--- config.mk ---
export PLATFORM = asap7
export DESIGN_NAME = imem_prog_loader_flat
export DESIGN_NICKNAME = d
export VERILOG_FILES = /design/src/rtl/imem_prog_loader_pkg.sv /design/src/rtl/imem_prog_loader_if.sv /design/src/rtl/imem_prog_loader_cksum.sv /design/src/rtl/imem_prog_loader.sv /design/src/flat_wrapper.sv
export SDC_FILE = /design/constraint.sdc
export NUM_CORES = 1
export LEC_CHECK = 0
export BUFFER_PORTS_ARGS = -buffer_cell BUFx2_ASAP7_75t_R
export CAP_MARGIN = 20
export CORE_MARGIN = 2
export CORE_UTILIZATION = 35
export CORNER = TC
export CTS_BUF_LIST = BUFx4_ASAP7_75t_R
export CTS_CLUSTER_DIAMETER = 15
export CTS_CLUSTER_SIZE = 28
export DETAILED_ROUTE_END_ITERATION = 10
export SLEW_MARGIN = 15
export SYNTH_ARGS = -nofsm -noshare
export SYNTH_HDL_FRONTEND = slang
export SYNTH_SLANG_ARGS = --single-unit
--- constraint.sdc ---
# times in ps, capacitances in fF
create_clock -name clk_x -period 420 [get_ports clk_x]
set_clock_uncertainty 10 [all_clocks]
set_input_delay 42 -clock clk_x [delete_from_list [all_inputs] [get_ports clk_x]]
set_output_delay 42 -clock clk_x [all_outputs]
set_load 1 [all_outputs]
--- src/rtl/imem_prog_loader_pkg.sv ---
// Shared constants and the loader state type for the mips32 instruction-memory loader.
package mips32_pkg;

  localparam int          IMEM_AW    = 10;
  localparam logic [5:0]  HLT_OPCODE = 6'h3F;
  localparam logic [31:0] NOP        = 32'h0000_0000;

  typedef enum logic [1:0] {
    IDLE = 2'd0,
    LOAD = 2'd1,
    DONE = 2'd2,
    ERR  = 2'd3
  } loader_state_e;

endpackage

--- src/rtl/imem_prog_loader_if.sv ---
// Word stream into the loader: a word moves when s_valid && s_ready are both high at a
// rising clock edge; s_data/s_last are don't-care whenever s_valid is low.
interface imem_prog_loader_if #(
  parameter int DW = 32
) ();

  logic          s_valid;
  logic [DW-1:0] s_data;
  logic          s_last;
  logic          s_ready;

  modport master (output s_valid, output s_data, output s_last, input s_ready);
  modport slave  (input s_valid, input s_data, input s_last, output s_ready);

endinterface

--- src/rtl/imem_prog_loader_cksum.sv ---
// Running mod-2**DW sum of the words written in a session, compared against the
// checksum word that closes the stream.
module loader_cksum #(
  parameter int DW = 32
) (
  input  logic          clk_x,
  input  logic          rst,
  input  logic          clr,
  input  logic          acc_en,
  input  logic [DW-1:0] acc_data,
  input  logic [DW-1:0] chk_data,
  output logic          match
);

  logic [DW-1:0] sum_q, sum_d;

  always_comb begin
    sum_d = sum_q;
    if (clr) begin
      sum_d = '0;
    end else if (acc_en) begin
      sum_d = sum_q + acc_data;
    end
  end

  always_ff @(posedge clk_x or negedge rst) begin
    if (!rst) begin
      sum_q <= '0;
    end else begin
      sum_q <= sum_d;
    end
  end

  assign match = (sum_q == chk_data);

endmodule

--- src/rtl/imem_prog_loader.sv ---
// Streams a program into instruction memory and holds the core until it is complete.
// Define IMEM_LOADER_CKSUM_EN to treat the s_last word as a checksum instead of an instruction.
module imem_prog_loader
  import mips32_pkg::*;
#(
  parameter int AW        = IMEM_AW,
  parameter int BASE_ADDR = 1,
  parameter int DW        = 32
) (
  input  logic            clk_x,
  input  logic            rst,
  input  logic            start,
  imem_prog_loader_if.slave s,
  output logic            imem_we,
  output logic [AW-1:0]   imem_addr,
  output logic [DW-1:0]   imem_wdata,
  output logic            core_hold,
  output logic            load_done,
  output logic            load_err,
  output logic [AW:0]     word_cnt,
  output loader_state_e   dbg_state
);

  localparam logic [AW:0]   BASE      = BASE_ADDR[AW:0];
  localparam logic [AW:0]   ONE       = {{AW{1'b0}}, 1'b1};
  localparam logic [DW-1:0] WDATA_RST = DW'(NOP);

  loader_state_e state_q, state_d;
  // addr_q carries one spare bit so a target past the top of imem is visible as overflow.
  logic [AW:0]   addr_q, addr_d;
  logic [AW:0]   tgt;
  logic          we_q, we_d;
  logic [DW-1:0] wdata_q, wdata_d;
  logic [AW:0]   cnt_q, cnt_d;
  logic          done_q, done_d;
  logic          xfer;

`ifdef IMEM_LOADER_CKSUM_EN
  logic sess_clr;
  logic acc_en;
  logic cksum_ok;

  loader_cksum #(.DW(DW)) u_cksum (
    .clk_x    (clk_x),
    .rst      (rst),
    .clr      (sess_clr),
    .acc_en   (acc_en),
    .acc_data (s.s_data),
    .chk_data (s.s_data),
    .match    (cksum_ok)
  );
`endif

  assign xfer = s.s_valid && (state_q == LOAD);
  // Address the next accepted word lands on: one past any write still in flight.
  assign tgt  = addr_q + {{AW{1'b0}}, we_q};

  always_comb begin
    state_d = state_q;
    addr_d  = tgt;
    we_d    = 1'b0;
    wdata_d = wdata_q;
    cnt_d   = cnt_q;
    done_d  = (state_q == DONE);
`ifdef IMEM_LOADER_CKSUM_EN
    sess_clr = 1'b0;
    acc_en   = 1'b0;
`endif
    case (state_q)
      LOAD: begin
        if (xfer) begin
`ifdef IMEM_LOADER_CKSUM_EN
          if (s.s_last) begin
            state_d = cksum_ok ? DONE : ERR;
          end else if (tgt[AW]) begin
            state_d = ERR;
          end else begin
            we_d    = 1'b1;
            wdata_d = s.s_data;
            cnt_d   = cnt_q + ONE;
            acc_en  = 1'b1;
          end
`else
          if (tgt[AW]) begin
            state_d = ERR;
          end else begin
            we_d    = 1'b1;
            wdata_d = s.s_data;
            cnt_d   = cnt_q + ONE;
            if (s.s_last) begin
              state_d = DONE;
            end
          end
`endif
        end
      end
      default: begin
        if (start) begin
          state_d = LOAD;
          addr_d  = BASE;
          cnt_d   = '0;
          done_d  = 1'b0;
`ifdef IMEM_LOADER_CKSUM_EN
          sess_clr = 1'b1;
`endif
        end
      end
    endcase
  end

  always_ff @(posedge clk_x or negedge rst) begin
    if (!rst) begin
      state_q <= IDLE;
      addr_q  <= BASE;
      we_q    <= 1'b0;
      wdata_q <= WDATA_RST;
      cnt_q   <= '0;
      done_q  <= 1'b0;
    end else begin
      state_q <= state_d;
      addr_q  <= addr_d;
      we_q    <= we_d;
      wdata_q <= wdata_d;
      cnt_q   <= cnt_d;
      done_q  <= done_d;
    end
  end

  // done_q lags entry to DONE by a cycle so the core is released only after the last write.
  assign s.s_ready  = (state_q == LOAD);
  assign imem_we    = we_q;
  assign imem_addr  = addr_q[AW-1:0];
  assign imem_wdata = wdata_q;
  assign core_hold  = ~done_q;
  assign load_done  = done_q;
  assign load_err   = (state_q == ERR);
  assign word_cnt   = cnt_q;
  assign dbg_state  = state_q;

endmodule
--- src/flat_wrapper.sv ---
// flat-port wrapper written by rule: the top's interface ports become plain ports
module imem_prog_loader_flat import mips32_pkg::*;
#(
  parameter int AW        = IMEM_AW,
  parameter int BASE_ADDR = 1,
  parameter int DW        = 32
)
  (clk_x, rst, start, imem_we, imem_addr, imem_wdata, core_hold, load_done, load_err, word_cnt, dbg_state, s_s_valid, s_s_data, s_s_last, s_s_ready);
  imem_prog_loader_if #(.DW(DW)) s_i ();
  input  logic clk_x;
  input  logic rst;
  input  logic start;
  output logic imem_we;
  output logic [AW-1:0] imem_addr;
  output logic [DW-1:0] imem_wdata;
  output logic core_hold;
  output logic load_done;
  output logic load_err;
  output logic [AW:0] word_cnt;
  output loader_state_e dbg_state;
  input wire logic [$bits(s_i.s_valid)-1:0] s_s_valid;
  input wire logic [$bits(s_i.s_data)-1:0] s_s_data;
  input wire logic [$bits(s_i.s_last)-1:0] s_s_last;
  output wire logic [$bits(s_i.s_ready)-1:0] s_s_ready;
  assign s_i.s_valid = s_s_valid;
  assign s_i.s_data = s_s_data;
  assign s_i.s_last = s_s_last;
  assign s_s_ready = s_i.s_ready;
  imem_prog_loader #(.AW(AW), .BASE_ADDR(BASE_ADDR), .DW(DW)) u_core (.clk_x(clk_x), .rst(rst), .start(start), .s(s_i), .imem_we(imem_we), .imem_addr(imem_addr), .imem_wdata(imem_wdata), .core_hold(core_hold), .load_done(load_done), .load_err(load_err), .word_cnt(word_cnt), .dbg_state(dbg_state));
endmodule
==> summary.txt, run 1 <==
Setup path
  – Worst path arrival time: about 400 ps
  – Worst setup endpoint: u_core.imem_wdata[10]$_DFFE_PN0P_
  – Crit path kind: flop to flop
  – Worst r2r dst: u_core.imem_wdata[10]$_DFFE_PN0P_
  – Worst-path maximum fanout: 29
  – Crit path max-delay cell type: DFFASRHQNx1
  – Req. time, crit path: about 450 ps
  – CP max stage delay: approximately 73 ps
  – Critical Path Start: u_core.addr_q[2]$_DFF_PN0_
  – Delay-heaviest family, CP: simple AND/OR/NAND/NOR gates
  – R2R depth: 6
  – Worst setup SP type: flop
  – CP Depth: 6
  – RR Startpoint: u_core.addr_q[2]$_DFF_PN0_
  – Crit path buf inv count: 1
  – CP Cell Sequence: OR5x1 > OR4x1 > XNOR2x2 > BUFx3 > AND3x1 > AO21x1
  – Crit path capture type: flop
  – Worst R2R Setup Slack: around 56 ps

Power and ir drop
  – Peak supply drop: 3.05 mV
  – Pwr/cell area: between 8000 and 9000 mW/mm^2
  – P_leak: ~37 nW

Routing
  – WL/cell: roughly 1.9 um
  – Routed Antenna Nets: 0
  – Iteration-0 DRC Markers: 60
  – Vias: between 3000 and 4000
  – DRC: 0
  – Drt first pass iters: 3
  – Vias/cell: just under 6
  – Total Wirelength: between 1 and 1.5 mm

GRT
  – Largest net degree at the start of global routing: between 40 and 50
  – Vias in the first global route: 2963
  – Total gr overflow: 0
  – GRT Total Usage: roughly 5.4%
  – First-pass GRT wire length: 1.56 mm

STA
  – Setup TNS: 0 ps
  – Slew HR: 40.8%
  – Crit share post-route: a little under 90%
  – Final Hold Viols: 2
  – Max Slew Vio Count: 0
  – Final hold slack: -1.42 ps
  – Worst slew pin tran: 189 ps
  – Unrepaired setup endpoints after global routing: false
  – Fmax: ~2.7 GHz
  – Shortest period the worst path allows: roughly 360 ps
  – Setup violations, final: 0

Clock network
  – Post-CTS sizing: 0
  – CTS Buf Count: 9
  – CTS tree: built
  – CTS Sinks: slightly below 60
  – Postcts setup bufs: 0
  – H-tree Lvls: 3
  – Root buffer cell: BUFx4
  – Hold Buf Count CTS: 13
  – Worst skew pair latency: 61 ps
  – Clock buffer depth: 2
  – Worst-path clk slew: about 20 ps

Yosys
  – Post-Syn Area: roughly 43 um^2
  – Post-Syn Area per Cell: 0.144 um^2
  – Number of synthesized register bits: between 50 and 60
  – Asr flop ratio synth: 100%
  – Sequential-to-total area share from yosys stat: between 50% and 60%
  – Cells after synthesis: 300
  – Most used DFF post-synth: DFFASRHQNx1
  – Ys Warns: 1
  – Synth unique cells: 27

Floorplanning
  – Chip Width: roughly 15 um
  – DIE HEIGHT: 15.1 um
  – Core Rows: 40
  – Top Ports: 97
  – Die area: approximately 230 um^2
  – CORE AREA: approximately 120 um^2
  – Initial cell density of the core: 36.3%

Place
  – Hpwl dp: 768 um
  – Placed Cells: 510
  – Number of port buffers: 96
  – Placer Congestion: slightly above 0.5

Finish
  – Area grow syn2layout: 29.9%
  – Final net count: about 500
  – Final antenna diode count: 0
  – Finished Layout Cells: around 550
  – Share of cells above drive strength 1: roughly 39%
  – Filler cells: roughly 660

Run
  – Max cap viols: 0

Hold path
  – Hold Crit Class: input pin to async pin

Run status
  – Status: finished with violations
  – Failing checks: negative hold slack
[how the worst min path moves through the flow]
stage	endpoint	start	cells past startpoint	slack, ps
floorplan	u_core.addr_q[0]$_DFF_PN1_	rst	0	5
global placement	u_core.imem_wdata[12]$_DFFE_PN0P_	u_core.imem_wdata[12]$_DFFE_PN0P_	2	60
detailed placement	u_core.imem_wdata[31]$_DFFE_PN0P_	u_core.imem_wdata[31]$_DFFE_PN0P_	2	60
CTS	u_core.imem_wdata[20]$_DFFE_PN0P_	s_s_data[20]	3	0.006
global route	u_core.imem_wdata[30]$_DFFE_PN0P_	s_s_data[30]	3	0.3
finish	u_core.imem_wdata[9]$_DFFE_PN0P_	rst	1	-1
[cell usage after synthesis (2+ instances only)]
cell type,number,area [um^2]
OR4x1,3,0.306
OR2x2,3,0.262
OA21x2,8,0.816
OA31x2,8,1.75
NAND2x1,9,0.787
OR5x1,3,0.350
OR3x1,8,0.700
BUFx3,3,0.262
INVx1,63,2.76
XNOR2x2,3,0.481
AND2x2,8,0.700
AND3x1,41,3.59
BUFx6f,2,0.292
OA211x2,2,0.233
BUFx2,22,1.60
NOR2x1,6,0.525
AO21x1,32,2.80
AO31x2,9,2.10
DFFASRHQNx1,58,22.0
AO32x1,2,0.233
[cells in the final DEF, fill, tap and decap left out, drive strengths merged]
cell and count:
BUF 132, INV 69, DFFASRHQN 58, TIEHI 58
AND3 41, AO21 32, NAND2 10, AO31 9
AND2 8, OR3 8, OA21 8, OA31 8
NOR2 6, OR5 3, OR4 3, OR2 3
XNOR2 3, AO32 2, OA211 2, OAI21 1
XOR2 1, AND5 1, NOR3 1
[worst reg2reg max path, stage delays in order, from the launching register on]
cell and delay, ps:
DFFASRHQNx1 73, OR5x1 68, OR4x1 53, XNOR2x2 40, BUFx3 44, AND3x1 44
AO21x1 16
[flip-flops by register name, indices dropped and copies added (netlist names)]
signal,count
u_core.addr_q,11
u_core.dbg_state,2
u_core.imem_wdata,32
u_core.imem_we,1
u_core.load_done,1
u_core.word_cnt,11
[cells by family (layout without fill, tap and decap cells)]
group | Yosys count | count (layout) | synth area share [%]
AO/OA/AOI/OAI | 62 | 62 | 18.6
XOR/XNOR | 4 | 4 | 1.48
buffers and inverters | 91 | 201 | 11.5
flip-flops | 58 | 58 | 50.7
other | 1 | 58 | 0.101
AND/OR/NAND/NOR | 84 | 84 | 17.6
[through the flow]
step                power (W)  utilization (%)  setup slack, ps  area, um^2
finish               0.000485             47.1             55.6        56.3
global route         0.000506             47.1             40.3        56.3
CTS                  0.000490             46.5             56.6        55.6
detailed placement   0.000387             44.7             59.3        53.4
global placement     0.000386             44.7             63.9        53.4
floorplan            0.000331                -             84.5        45.8
[where the power goes]
| part | total [W] | internal, W | switching (W) | leakage (nW) |
|---|---|---|---|---|
| clock | 0.000101 | 0.0000417 | 0.0000588 | 1.36 |
| sequential | 0.000205 | 0.000180 | 0.0000249 | 9.49 |
| combinational | 0.000180 | 0.0000932 | 0.0000865 | 26.4 |
| total | 0.000485 | 0.000315 | 0.000170 | 37.2 |
[layout make-up]
cell class	instances	area, um^2	area share (%)
tie cells	58	2.54	4.50
clock buffers	9	0.919	1.63
repair buffers	123	9.08	16.1
well taps	80	2.33	4.14
inverters	64	2.83	5.02
multi-input cells	150	16.3	29.0
flip-flops and latches	58	22.0	39.0
clock inverters	5	0.306	0.544
[per-layer routing]
layer | up-vias | routed length, um | track usage (%)
M5 | 0 | 77 | 2.91
M4 | 65 | 97 | 2.35
M7 | - | 0 | 0
M3 | 188 | 471 | 9.94
M6 | 0 | 0 | 0
M2 | 1711 | 391 | 11.3
M1 | 1232 | - | -
(Power assumes the default switching activity.)
==> inputs of run 2 (changes only) <==
--- a/config.mk
+++ b/config.mk
@@ -7,7 +7,6 @@
 export LEC_CHECK = 0
 export BUFFER_PORTS_ARGS = -buffer_cell BUFx2_ASAP7_75t_R
 export CAP_MARGIN = 20
-export CORE_MARGIN = 2
 export CORE_UTILIZATION = 35
 export CORNER = TC
 export CTS_BUF_LIST = BUFx4_ASAP7_75t_R
==> run 2 against run 1 <==
Die area decreased by 25%. Worst setup slack got worse by 9.9 ps. Sequential share of layout area decreased by 1.1 points. Highest routed layer unchanged. Via count increased by 2.9%. The flow now finishes without violations. Critical endpoint is now u_core.word_cnt[5]$_DFFE_PN0P_. Clock-buffer cell count increased by 2. Register-to-register slack got worse by 9.9 ps. Combinational power about the same. Power increased by 2.5%. Clock power increased by 8%. Non-clock buffer count increased by 14. Hold slack improved by 15 ps.
==> summary.txt, run 2 (same netlist as run 1, synthesis figures left out) <==
Finish
  – Share of cells above drive strength 1: 40.8% (+2.0 points)
  – Filler cells: 624 (-5.0%)
  – Most common cell after layout, fill and taps aside: BUFx2
  – Final net count: 515 (+2.8%)
  – Largest register FFs: 32 (unchanged)
  – Core occupancy in the finished layout: 48.4% (+1.3 points)
  – Fin area: 57.9 um^2 (+2.8%)
  – Most frequent cells in the layout: BUFx2, INVx1, DFFASRHQNx1, TIEHIx1, AND3x1
  – Area grow syn2layout: 33.6%
  – Final antenna diode count: 0 (unchanged)

Setup path
  – Delay-heaviest family, CP: simple AND/OR/NAND/NOR gates
  – Worst path arrival time: 407 ps (+10 ps)
  – CP Cell Sequence: OR5x1 > OR4x1 > XNOR2x2 > BUFx3 > AO31x2 > OA31x2
  – Crit path buf inv count: 1 (unchanged)
  – CP max stage delay: 73 ps (about the same)
  – Req. time, crit path: 453 ps (about the same)
  – Crit path capture type: flop
  – Worst-path maximum fanout: 28 (-3.4%)
  – Crit path max-delay cell type: DFFASRHQNx1
  – Crit path kind: flop to flop
  – Worst setup SP type: flop

Routing
  – Routed length on M3: 444 um (-5.7%)
  – Drt first pass iters: 3 (unchanged)
  – DRC: 0 (unchanged)
  – Vias/cell: 5.84 (about the same)
  – Routed Antenna Nets: 0 (unchanged)
  – DR top layer: M5
  – Vias: 3290 (+2.9%)
  – Wl on M2: 369 um (-5.6%)
  – WL M4: 84 um (-13%)
  – Total Wirelength: 945 um (-9.0%)
  – Iteration-0 DRC Markers: 59 (-1.7%)
  – WL/cell: 1.68 um (-12%)

Place
  – Number of port buffers: 96 (unchanged)
  – Placer Congestion: 0.504 (-0.45%)
  – Hpwl dp: 682 um (-11%)
  – Post-DP Area: 53.5 um^2 (about the same)

Clock network
  – Root buffer cell: BUFx4
  – Worst-path clk slew: 21 ps (about the same)
  – CTS Sinks: 58 (unchanged)
  – Worst skew pair latency: 61 ps (about the same)
  – CTS Buf Count: 9 (unchanged)
  – H-tree Lvls: 3 (unchanged)
  – Clock buffer depth: 2 (unchanged)
  – CTS tree: built

Power and ir drop
  – Pwr/cell area: 8580 mW/mm^2 (-0.36%)
  – Peak supply drop: 3.93 mV (+29%)
  – P_leak: 39.1 nW (+5.0%)

STA
  – Shortest period the worst path allows: 374 ps (+9.94 ps)
  – Final Hold Viols: 0 (-2)
  – Fmax: 2.67 GHz (-2.7%)
  – Setup TNS: 0 ps (unchanged)
  – Slew HR: 60.6% (+20 points)
  – Setup violations, final: 0 (unchanged)
  – Worst slew pin tran: 126 ps (-63.5 ps)
  – Crit share post-route: 89.1% (+2.4 points)
  – Max Slew Vio Count: 0 (unchanged)
  – Unrepaired setup endpoints after global routing: false

GRT
  – First-pass GRT wire length: 1.51 mm (-3.2%)
  – Total gr overflow: 0 (unchanged)
  – Largest net degree at the start of global routing: 55 (+31%)
  – GRT Total Usage: 6.79% (+1.4 points)
  – Vias in the first global route: 3108 (+4.9%)

Floorplanning
  – Chip Width: 13.1 um (-13%)
  – DIE HEIGHT: 13.1 um (-13%)
  – Initial cell density of the core: 36.3% (unchanged)
  – Top Ports: 97 (unchanged)
  – Core Rows: 40 (unchanged)
  – CORE AREA: 120 um^2 (unchanged)
  – Die area: 172 um^2 (-25%)

Hold path
  – Hold Crit Class: input pin to flop

Run
  – Max cap viols: 0 (unchanged)

Run status
  – Status: completed
-- run 2: changes by cell type in the layout (fill, tap and decap cells not counted) --
| cell | previous run | this run |
|---|---|---|
| BUFx3 | 3 | 5 |
| BUFx16f | 0 | 1 |
| BUFx6f | 1 | 0 |
| BUFx2 | 119 | 130 |
| BUFx4 | 9 | 11 |
| BUFx12 | 0 | 1 |
-- run 2: tightest hold or removal path: cells and delay by family --
family	cells	cell delay (ps)
AO/OA/AOI/OAI	1	16
buffers and inverters	1	16
AND/OR/NAND/NOR	1	25
-- run 2: stage by stage --
| step | hold slack (ps) | total power [W] | instances | setup WS, ps |
|---|---|---|---|---|
| 2_1_floorplan | 5.33 | 0.000331 | 357 | 84.5 |
| 3_3_place_gp | 59.7 | 0.000384 | 511 | 56.1 |
| 3_5_place_dp | 59.5 | 0.000386 | 511 | 50.7 |
| 4_1_cts | 0.0836 | 0.000498 | 548 | 47.0 |
| 5_1_grt | 9.55 | 0.000518 | 563 | 36.6 |
| 6_report | 13.4 | 0.000497 | 563 | 45.7 |
-- run 2: repair_timing --
item	CTS	global route
hold buffers	21	13
setup buffers	0	0
gates resized for setup	0	0
setup endpoints to repair	0	0
hold endpoints to repair	21	21
-- run 2: layout make-up --
cell class              count  area, um^2  share of cell area [%]
repair buffers            137        10.5                    18.1
clock inverters             5       0.306                   0.529
multi-input cells         150        16.3                    28.2
clock buffers              11        1.12                    1.94
well taps                  80        2.33                    4.03
inverters                  64        2.83                    4.88
flip-flops and latches     58        22.0                    38.0
tie cells                  58        2.54                    4.38
-- run 2: power breakdown --
group	total [W]	switching, W	internal (W)
registers	0.000205	0.0000253	0.000180
logic	0.000182	0.0000864	0.0000960
clock network	0.000109	0.0000593	0.0000499
total	0.000497	0.000171	0.000326
-- run 2: path summary, 6_finish.rpt --
kind,start,to,slack (ps),depth (start not counted)
setup / recovery,u_core.addr_q[2]$_DFF_PN0_,u_core.word_cnt[5]$_DFFE_PN0P_,46,6
hold / removal,s_s_data[24],u_core.imem_wdata[24]$_DFFE_PN0P_,13,3
setup reg to reg,u_core.addr_q[2]$_DFF_PN0_,u_core.word_cnt[5]$_DFFE_PN0P_,46,6
hold reg to reg,u_core.imem_wdata[18]$_DFFE_PN0P_,u_core.imem_wdata[18]$_DFFE_PN0P_,60,2
max in group asynchronous,rst,u_core.word_cnt[6]$_DFFE_PN0P_,329,5
min in group asynchronous,rst,u_core.addr_q[4]$_DFF_PN0_,15,4
-- run 2: metal layers --
metal  up-vias  global-route usage (%)
M7           -                       0
M1        1262                       -
M5           0                    2.94
M6           0                       0
M4          61                    3.39
M3         188                    12.6
M2        1779                    14.6
